[src/rtl/disp_pkg.sv]
// Shared register map, CTRL bit positions and timing-set type for the display timing engine.
package disp_pkg;

    // Register write addresses
    localparam logic [2:0] ADDR_HB   = 3'd0;
    localparam logic [2:0] ADDR_VB   = 3'd1;
    localparam logic [2:0] ADDR_AIP  = 3'd2;
    localparam logic [2:0] ADDR_AIL  = 3'd3;
    localparam logic [2:0] ADDR_CTRL = 3'd4;

    // CTRL register bit indices
    localparam int unsigned CTRL_EN     = 0;
    localparam int unsigned CTRL_SINGLE = 1;
    localparam int unsigned CTRL_CLR_UR = 2;

    // Storage width of one timing value; CNT_W of the engine must not exceed this.
    localparam int unsigned TMG_MAX_W = 16;

    typedef logic [TMG_MAX_W-1:0] tmg_val_t;

    typedef struct packed {
        tmg_val_t hb;
        tmg_val_t vb;
        tmg_val_t aip;
        tmg_val_t ail;
    } timing_t;

    // Zero active pixels or lines would give an empty raster, so they load as 1.
    function automatic timing_t coerce_timing(timing_t t);
        timing_t r;
        r = t;
        if (r.aip == '0) r.aip = tmg_val_t'(1);
        if (r.ail == '0) r.ail = tmg_val_t'(1);
        return r;
    endfunction

endpackage

[src/rtl/disp_wrap_counter.sv]
// Loadable modulo counter: counts 0..max_i, flags the wrap cycle, synchronous reset.
module disp_wrap_counter #(
    parameter int unsigned W = 11
) (
    input  logic         clk_i,
    input  logic         rst_i,
    input  logic         load_i,
    input  logic [W-1:0] load_val_i,
    input  logic         en_i,
    input  logic [W-1:0] max_i,
    output logic [W-1:0] cnt_o,
    output logic         wrap_o
);

    logic [W-1:0] cnt_q, cnt_d;

    assign wrap_o = en_i & (cnt_q == max_i);
    assign cnt_o  = cnt_q;

    // Load has priority over counting; the terminal value folds back to 0.
    always_comb begin
        cnt_d = cnt_q;
        if (load_i) begin
            cnt_d = load_val_i;
        end else if (en_i) begin
            cnt_d = wrap_o ? '0 : cnt_q + W'(1);
        end
    end

    // Counter state register
    always_ff @(posedge clk_i) begin
        if (rst_i) cnt_q <= '0;
        else       cnt_q <= cnt_d;
    end

endmodule

[src/rtl/disp_timing_engine.sv]
// Display timing engine: staged/shadowed timing registers, raster counters, registered
// blanking/data-enable strobes and a ready/valid pixel gate with sticky underrun.
module disp_timing_engine
    import disp_pkg::*;
#(
    parameter int unsigned CNT_W  = 10,
    parameter int unsigned DATA_W = 32,
    parameter int unsigned PIX_W  = 24
) (
    input  logic              clk,
    input  logic              reset,
    input  logic              CSDisplay,
    input  logic [2:0]        WAddr,
    input  logic [DATA_W-1:0] WData,
    input  logic              pix_valid,
    input  logic [PIX_W-1:0]  pix_data,
    output logic              pix_ready,
    output logic [CNT_W-1:0]  HBOut_PD,
    output logic [CNT_W-1:0]  VBOut_PD,
    output logic [CNT_W-1:0]  AIPOut_PD,
    output logic [CNT_W-1:0]  AILOut_PD,
    output logic              hblank,
    output logic              vblank,
    output logic              de,
    output logic [PIX_W-1:0]  pix_out,
    output logic              frame_start,
    output logic              underrun
);

    localparam logic [CNT_W:0] CntOne = (CNT_W+1)'(1);

    timing_t stg_q, stg_d;
    timing_t sh_q, sh_d;
    logic    en_q, en_d;
    logic    single_q, single_d;

    logic             hblank_q, hblank_d;
    logic             vblank_q, vblank_d;
    logic             de_q, de_d;
    logic [PIX_W-1:0] pix_out_q, pix_out_d;
    logic             frame_start_q, frame_start_d;
    logic             underrun_q, underrun_d;

    logic [CNT_W-1:0] hb_w, vb_w, aip_w, ail_w;
    logic [CNT_W:0]   h_cnt, v_cnt, h_max, v_max;
    logic             h_wrap, v_wrap, frame_wrap, active, ctrl_wr, cnt_load;

    // Upper WData bits and upper shadow storage bits are intentionally ignored.
    logic unused_wdata, unused_sh;
    assign unused_wdata = ^WData;
    assign unused_sh    = ^sh_q;

    assign hb_w  = sh_q.hb[CNT_W-1:0];
    assign vb_w  = sh_q.vb[CNT_W-1:0];
    assign aip_w = sh_q.aip[CNT_W-1:0];
    assign ail_w = sh_q.ail[CNT_W-1:0];

    // Totals are one bit wider so AIP+HB at their maxima cannot overflow.
    assign h_max = {1'b0, aip_w} + {1'b0, hb_w} - CntOne;
    assign v_max = {1'b0, ail_w} + {1'b0, vb_w} - CntOne;

    assign ctrl_wr    = CSDisplay & (WAddr == ADDR_CTRL);
    assign frame_wrap = v_wrap;
    assign active     = (h_cnt < {1'b0, aip_w}) & (v_cnt < {1'b0, ail_w});
    assign pix_ready  = en_q & active;
    // Counters sit at 0 whenever the engine is (or is about to be) disabled.
    assign cnt_load   = ~en_d;

    disp_wrap_counter #(
        .W (CNT_W+1)
    ) u_h_cnt (
        .clk_i      (clk),
        .rst_i      (reset),
        .load_i     (cnt_load),
        .load_val_i ('0),
        .en_i       (en_q),
        .max_i      (h_max),
        .cnt_o      (h_cnt),
        .wrap_o     (h_wrap)
    );

    disp_wrap_counter #(
        .W (CNT_W+1)
    ) u_v_cnt (
        .clk_i      (clk),
        .rst_i      (reset),
        .load_i     (cnt_load),
        .load_val_i ('0),
        .en_i       (h_wrap),
        .max_i      (v_max),
        .cnt_o      (v_cnt),
        .wrap_o     (v_wrap)
    );

    // Register writes, enable control and frame-synchronous shadow loading
    always_comb begin
        en_d     = en_q;
        single_d = single_q;
        stg_d    = stg_q;
        sh_d     = sh_q;

        if (ctrl_wr) begin
            en_d     = WData[CTRL_EN];
            single_d = WData[CTRL_SINGLE];
        end else if (frame_wrap & single_q) begin
            en_d = 1'b0;
        end

        if (CSDisplay) begin
            case (WAddr)
                ADDR_HB:  stg_d.hb  = tmg_val_t'(WData[CNT_W-1:0]);
                ADDR_VB:  stg_d.vb  = tmg_val_t'(WData[CNT_W-1:0]);
                ADDR_AIP: stg_d.aip = tmg_val_t'(WData[CNT_W-1:0]);
                ADDR_AIL: stg_d.ail = tmg_val_t'(WData[CNT_W-1:0]);
                default:  ;
            endcase
        end

        // Loads the pre-edge staging value, so a same-cycle write waits one frame.
        if ((~en_q & en_d) | frame_wrap) begin
            sh_d = coerce_timing(stg_q);
        end
    end

    // Output stage: strobes and pixel for the current counter position
    always_comb begin
        hblank_d      = en_q & (h_cnt >= {1'b0, aip_w});
        vblank_d      = en_q & (v_cnt >= {1'b0, ail_w});
        de_d          = pix_ready;
        pix_out_d     = (pix_ready & pix_valid) ? pix_data : '0;
        frame_start_d = en_q & (h_cnt == '0) & (v_cnt == '0);
        underrun_d    = underrun_q;
        if (pix_ready & ~pix_valid) begin
            underrun_d = 1'b1;
        end else if (ctrl_wr & WData[CTRL_CLR_UR]) begin
            underrun_d = 1'b0;
        end
    end

    // All state registers; reset overrides any same-cycle write
    always_ff @(posedge clk) begin
        if (reset) begin
            stg_q         <= '0;
            sh_q          <= '0;
            en_q          <= 1'b0;
            single_q      <= 1'b0;
            hblank_q      <= 1'b0;
            vblank_q      <= 1'b0;
            de_q          <= 1'b0;
            pix_out_q     <= '0;
            frame_start_q <= 1'b0;
            underrun_q    <= 1'b0;
        end else begin
            stg_q         <= stg_d;
            sh_q          <= sh_d;
            en_q          <= en_d;
            single_q      <= single_d;
            hblank_q      <= hblank_d;
            vblank_q      <= vblank_d;
            de_q          <= de_d;
            pix_out_q     <= pix_out_d;
            frame_start_q <= frame_start_d;
            underrun_q    <= underrun_d;
        end
    end

    assign HBOut_PD    = hb_w;
    assign VBOut_PD    = vb_w;
    assign AIPOut_PD   = aip_w;
    assign AILOut_PD   = ail_w;
    assign hblank      = hblank_q;
    assign vblank      = vblank_q;
    assign de          = de_q;
    assign pix_out     = pix_out_q;
    assign frame_start = frame_start_q;
    assign underrun    = underrun_q;

endmodule

[config.mk]
export PLATFORM = asap7
export DESIGN_NAME = disp_timing_engine
export DESIGN_NICKNAME = d
export VERILOG_FILES = /design/src/rtl/disp_pkg.sv /design/src/rtl/disp_wrap_counter.sv /design/src/rtl/disp_timing_engine.sv
export SDC_FILE = /design/constraint.sdc
export NUM_CORES = 1
export LEC_CHECK = 0
export BUFFER_PORTS_ARGS = -buffer_cell BUFx2_ASAP7_75t_R
export CORE_AREA = 0.8 0.8 17.7 17.9
export CORNER = TC
export DETAILED_ROUTE_END_ITERATION = 12
export DIE_AREA = 0 0 18.5 18.7
export PLACE_DENSITY_LB_ADDON = 0.2
export REMOVE_ABC_BUFFERS = 1
export SLEW_MARGIN = 0
export SYNTH_ARGS = -nofsm -noshare
export SYNTH_HDL_FRONTEND = slang
export SYNTH_SLANG_ARGS = --single-unit
[constraint.sdc]
# times in ps, capacitances in fF
create_clock -name clk -period 1114 [get_ports clk]
set_input_delay 111.4 -clock clk [delete_from_list [all_inputs] [get_ports clk]]
set_output_delay 111.4 -clock clk [all_outputs]
set_load 2 [all_outputs]
Word-level counts from Yosys, hierarchy flattened
Index checks and enable logic that the tools add are counted.
{"block": "word_totals", "output_inout_bits": 70, "wordCells": 73, "register_bits": 133, "inputBits": 63}
{"block": "op_classes", "muxes": 8, "reduce_logical": 12, "bitwise_logic": 19, "n_eq_ne": 6, "n_addsub": 6, "n_lt_le_gt_ge": 4}
{"cell": "16-bit zero test", "n": 2}
{"cell": "10-bit by 10-bit adder with 11-bit output", "n": 2}
{"cell": "11-bit by 1-bit adder with 11-bit output, second input constant", "n": 2}
{"cell": "11-bit equality test", "n": 2}
{"cell": "11-bit by 10-bit greater-or-equal comparator with 1-bit output", "n": 2}
{"cell": "11-bit zero test", "n": 2}
{"cell": "11-bit by 10-bit less-than comparator with 1-bit output", "n": 2}
{"cell": "11-bit 2-to-1 mux", "n": 2}
{"cell": "11-bit by 1-bit subtractor with 11-bit output, second input constant", "n": 2}
{"cell": "10-bit 2-to-1 mux", "n": 2}
{"cell": "1-bit AND", "n": 14}
{"cell": "2-bit AND reduction", "n": 4}
{"cell": "3-bit by 2-bit equality test with 1-bit output, second input constant", "n": 2}
{"cell": "1-bit 2-to-1 mux", "n": 4}
{"cell": "1-bit inverter", "n": 4}
{"cell": "2-bit OR reduction", "n": 2}
{"cell": "3-bit by 1-bit equality test with 1-bit output, second input constant", "n": 1}
{"cell": "3-bit equality test, second input constant", "n": 1}
{"cell": "3-bit zero test", "n": 1}
{"cell": "2-bit nonzero test", "n": 1}
{"cell": "1-bit OR", "n": 1}

Depth between registers and ports, before layout
{"block": "depth", "word_depth": 10, "mapped_depth": 14, "mapped_depth_nobuf": 12}

Modules after synthesis
Synthesis repeated with hierarchy kept, for this count alone.
{"block": "hier_totals", "cells_unflattened": 927, "hier_area_um2": 117.150}
{"mod": "disp_timing_engine", "seq_area_each_um2": 32.368, "n_inst": 1, "cells_each": 659, "area_per_inst_um2": 85.337}
{"mod": "disp_wrap_counter", "seq_area_each_um2": 3.208, "n_inst": 2, "cells_each": 134, "area_per_inst_um2": 15.907}

Least setup slack after synthesis
No wires, ideal clock.
{"block": "synth_timing", "kind": "register -> register", "start": "register sh_q, in the netlist AIPOut_PD[1]", "end": "register sh_q, in the netlist VBOut_PD[6]", "required_time_ps": 1093.8, "stages_incl_launch_ff": 14, "t_arrival_ps": 508.0, "setup_ps": 20.2, "path_buffers": 2, "path_slack_ps": 585.8, "period_less_slack_ps": 528.2, "cell_sequence": "DFFHQNx1 XNOR2x2 AND2x2 FAx1 XOR2x2 XNOR2x1 OR5x2 OR3x1 OR5x1 OR5x1 BUFx6f NAND2x2 BUFx3 OA211x2"}
{"block": "synth_between", "elab_chain_cells": 10}
{"element": "from (decl)", "line": "disp_timing_engine.sv:33", "source": "timing_t sh_q, sh_d;"}
{"element": "from (signal assigned)", "line": "disp_timing_engine.sv:144", "source": "sh_q <= '0;"}
{"element": "from (signal assigned)", "line": "disp_timing_engine.sv:155", "source": "sh_q <= sh_d;"}
{"element": "10-bit by 10-bit adder with 11-bit output (*)", "line": "disp_timing_engine.sv:59", "source": "assign h_max = {1'b0, aip_w} + {1'b0, hb_w} - CntOne;"}
{"element": "11-bit by 1-bit subtractor with 11-bit output (*)", "line": "disp_timing_engine.sv:59"}
{"element": "11-bit equality test (*)", "line": "disp_wrap_counter.sv:17", "source": "assign wrap_o = en_i & (cnt_q == max_i);"}
{"element": "1-bit AND (*) (2 in a row)", "line": "disp_wrap_counter.sv:17"}
{"element": "1-bit AND", "line": "disp_timing_engine.sv:105", "source": "end else if (frame_wrap & single_q) begin"}
{"element": "1-bit 2-to-1 mux", "line": "disp_timing_engine.sv:105"}
{"element": "1-bit 2-to-1 mux", "line": "disp_timing_engine.sv:102", "source": "if (ctrl_wr) begin"}
{"element": "1-bit AND", "line": "disp_timing_engine.sv:120", "source": "if ((~en_q & en_d) | frame_wrap) begin"}
{"element": "1-bit OR (*)", "line": "disp_timing_engine.sv:120"}
Every way passes the cells marked *; elsewhere a longest branch is shown, timed or not.
A chain may end at the register's enable or synchronous reset.

Worst setup path after layout
{"block": "layout_timing", "start": "register sh_q, in the netlist HBOut_PD[1]", "end": "register sh_q, in the netlist VBOut_PD[6]"}
The elaborated chain is that of the path after synthesis.

==> metrics.md <==
| Metric | Value |
|---|---|
| Post_cts resized | 0 |
| Relative slew slack | 0.419 |
| Core Area | between 200 and 300 um^2 |
| Reg2reg setup slack | between 400 and 500 ps |
| Share of cells above drive strength 1 | 0.415 |
| Via-per-instance ratio | ~7.2 |
| Tcrit/Tclk final | 0.611 |
| DP Worst Slack | between 400 and 500 ps |
| DIE AREA | 346 um^2 |
| Peak VDD IR | around 0.0011 V |
| Num rows | 63 |
| CTS tree | built |
| Leakage power | 127 nW |
| I/O Pins | 133 |
| H-tree levels | 4 |
| Post-synth top cells | DFFHQNx1, INVx1, OA211x2 |
| Worst-Skew Late Latency | 86 ps |
| Fillers | approximately 1500 |
| Crit-path slowest cell | NAND2x2 |
| Final worst-path setup slack | roughly 430 ps |
| Number of clock sinks | around 130 |
| Root buffer cell | BUFx4 |
| Reg clk slew, reported paths | 20 ps |
| Routed vias | roughly 7900 |
| Outcome | finished, final reports clean |
| Pre-antenna DRT Iters | 4 |
| Total Routing Usage GR | 0.0823 |
| Final WL | about 2300 um |
| Syn Inst Count | around 880 |
| First-pass GRT wire length | 3610 um |
| Area of the multi-input gates | between 60 and 70 um^2 |
| Tightest Pin Transition | 186 ps |
| Initial core utilization | 0.393 |
| CP cell instances | XNOR2x2 > AND2x2 > FAx1 > XOR2x2 > OR5x2 > OR3x1 > OR5x1 > OR5x1 > BUFx3 > NAND2x2 > OA211x2 |
| Worst setup path class | reg2reg |
| Synth Flop Type | DFFHQNx1 |
| Critical Path Start Type | flip-flop |
| Nets | 1022 |
| Crit path DAT | 751 ps |
| Syn_area_per_cell | around 0.13 um^2 |
| FF+latch count, synth | between 100 and 150 |
| CTS max path bufs | 2 |
| RSZ-0062 raised after global routing | false |
| Slew Viols, Final | 0 |
| Final setup viols | 0 |
| CP dominant cell by count | OR5x1 |
| Wire per inst | around 2.1 um |
| Yosys warns | 1 |
| Setup TNS | 0 ps |
| Setup crit end kind | flip-flop |
| Post-CTS setup buffers | 0 |
| Number of port buffers | 110 |
| Largest net degree at the start of global routing | just over 80 |
| P&R area growth vs syn | 12.9% |
| Synth area leader | DFFHQNx1 |
| Die W | roughly 19 um |
| Crit-path max FO | 44 |
| DP HPWL | between 1500 and 2000 um |
| Top cell type's share of synthesized area | 0.345 |
| Post-synthesis sequential area ratio | 0.345 |
| Reg area | roughly 39 um^2 |
| Ant. Diodes | 0 |
| Worst Hold Class | in2reg |
| RePlAce Congestion | roughly 0.55 |
| WP data required | 1184 ps |
| Iter 0 DRT Violations | ~240 |
| Synth Cell Area | 113 um^2 |
| Clock Skew | 5.80 ps |
| Library cells used by synthesis | 40 |
| Most common cell in the synthesized netlist | DFFHQNx1 |
| Total CTS buffers | 17 |
| Vias in the first global route | between 6000 and 7000 |
| Max Fclk | 1470 MHz |
| Gr ovfl total | 0 |
| PwrDens | approximately 2900 nW/um^2 |
| Fin. Hold Viols | 0 |
| Max Cap Violations | 0 |
| CTS Hold Bufs | 0 |
| Antenna Nets Post-Route | 0 |
| Synth top area cells | DFFHQNx1, OA211x2, XNOR2x2 |
| Crit path time final | around 700 ps |
| Post-synth ARST share | 0 |
| CP max stage delay | 100 ps |
| Drc violations | 0 |
| Chip height | between 15 and 20 um |
==> layout by cell type, fill, tap and decap left out, drive strengths merged <==
cell,count
OA33,2
OA22,6
AO21,54
AOI22,1
FA,2
XNOR2,65
OA31,1
BUF,134
AO22,10
CKINVDC,5
OA211,85
OR2,8
OA21,18
AND2,39
MAJ,5
AND4,44
INV,129
OR3,27
OR4,9
AO211,1
NAND2,76
AND5,7
OR5,7
DFFHQN,133
XOR2,26
AO32,4
NAND3,4
OA222,4
NOR2,10
AOI21,5
AOI211,5
NOR3,4
OAI21,4
AO31,1
AND3,34
AO221,1
==> logic make-up after synthesis <==
logic type      share of synthesized area
simple gates                        0.225
buf+inv                            0.0853
fa+ha+maj                         0.00946
xor+xnor                            0.130
compound gates                      0.205
flops                               0.345
==> worst max-delay path, delay by kind of cell, from the launching register on <==
kind	cells	cell delay [ps]
AO/OA/AOI/OAI	1	51
XOR/XNOR	2	80
adder cells (fa/ha/maj)	1	70
buffers and inverters	1	42
flip-flops	1	64
AND/OR/NAND/NOR	6	325
==> through the flow <==
stage          total power, mW  instance area [um^2]  hold WS [ps]   util  std cells
4_1_cts                  0.365                   127          36.6  0.443       1096
5_1_grt                  0.372                   127          34.0  0.443       1096
3_3_place_gp             0.206                   120          68.8  0.420       1064
6_report                 0.363                   127          37.5  0.443       1096
2_1_floorplan            0.197                   108          65.6      -        825
3_5_place_dp             0.206                   120          70.5  0.420       1064
==> where the power goes <==
group          internal, mW  total, mW  switching [mW]  leakage (nW)
registers             0.145      0.148         0.00292          29.2
clock network        0.0925      0.162          0.0690          8.40
logic                0.0284     0.0530          0.0245          89.8
==> worst paths after layout <==
kind                                  from                       end  cells past startpoint
hold reg to reg      underrun$_SDFFE_PP0P_     underrun$_SDFFE_PP0P_                      2
setup / recovery  HBOut_PD[1]$_SDFFE_PP0P_  VBOut_PD[6]$_SDFFE_PP0P_                     11
setup reg to reg  HBOut_PD[1]$_SDFFE_PP0P_  VBOut_PD[6]$_SDFFE_PP0P_                     11
hold / removal                pix_data[23]    pix_out[23]$_SDFF_PP0_                      2
==> final cells by class <==
class,instances,share of cell area
multi-input combinational,569,0.505
sequential,133,0.305
timing repair buffer,113,0.0652
inverter,123,0.0425
clock buffer,21,0.0359
tap,126,0.0289
clock inverter,11,0.0177
==> layer usage <==
metal / track usage / wire length [um] / vias to the layer above
M1: - / - / 3176
M2: 0.202 / 1050 / 4376
M3: 0.157 / 1070 / 299
M4: 0.0225 / 153 / 60
M5: 0.0209 / 51 / 0
M6: 0 / 0 / 0
M7: 0 / 0 / -
==> flip-flops by register name, summed over array words and instances, names as in the netlist, 10 cells and up <==
signal	cells
stg_q	40
pix_out	24
u_h_cnt.cnt_o	11
u_v_cnt.cnt_o	11
AILOut_PD	10
AIPOut_PD	10
HBOut_PD	10
VBOut_PD	10
Note: power is estimated with default switching activity, not from simulation.
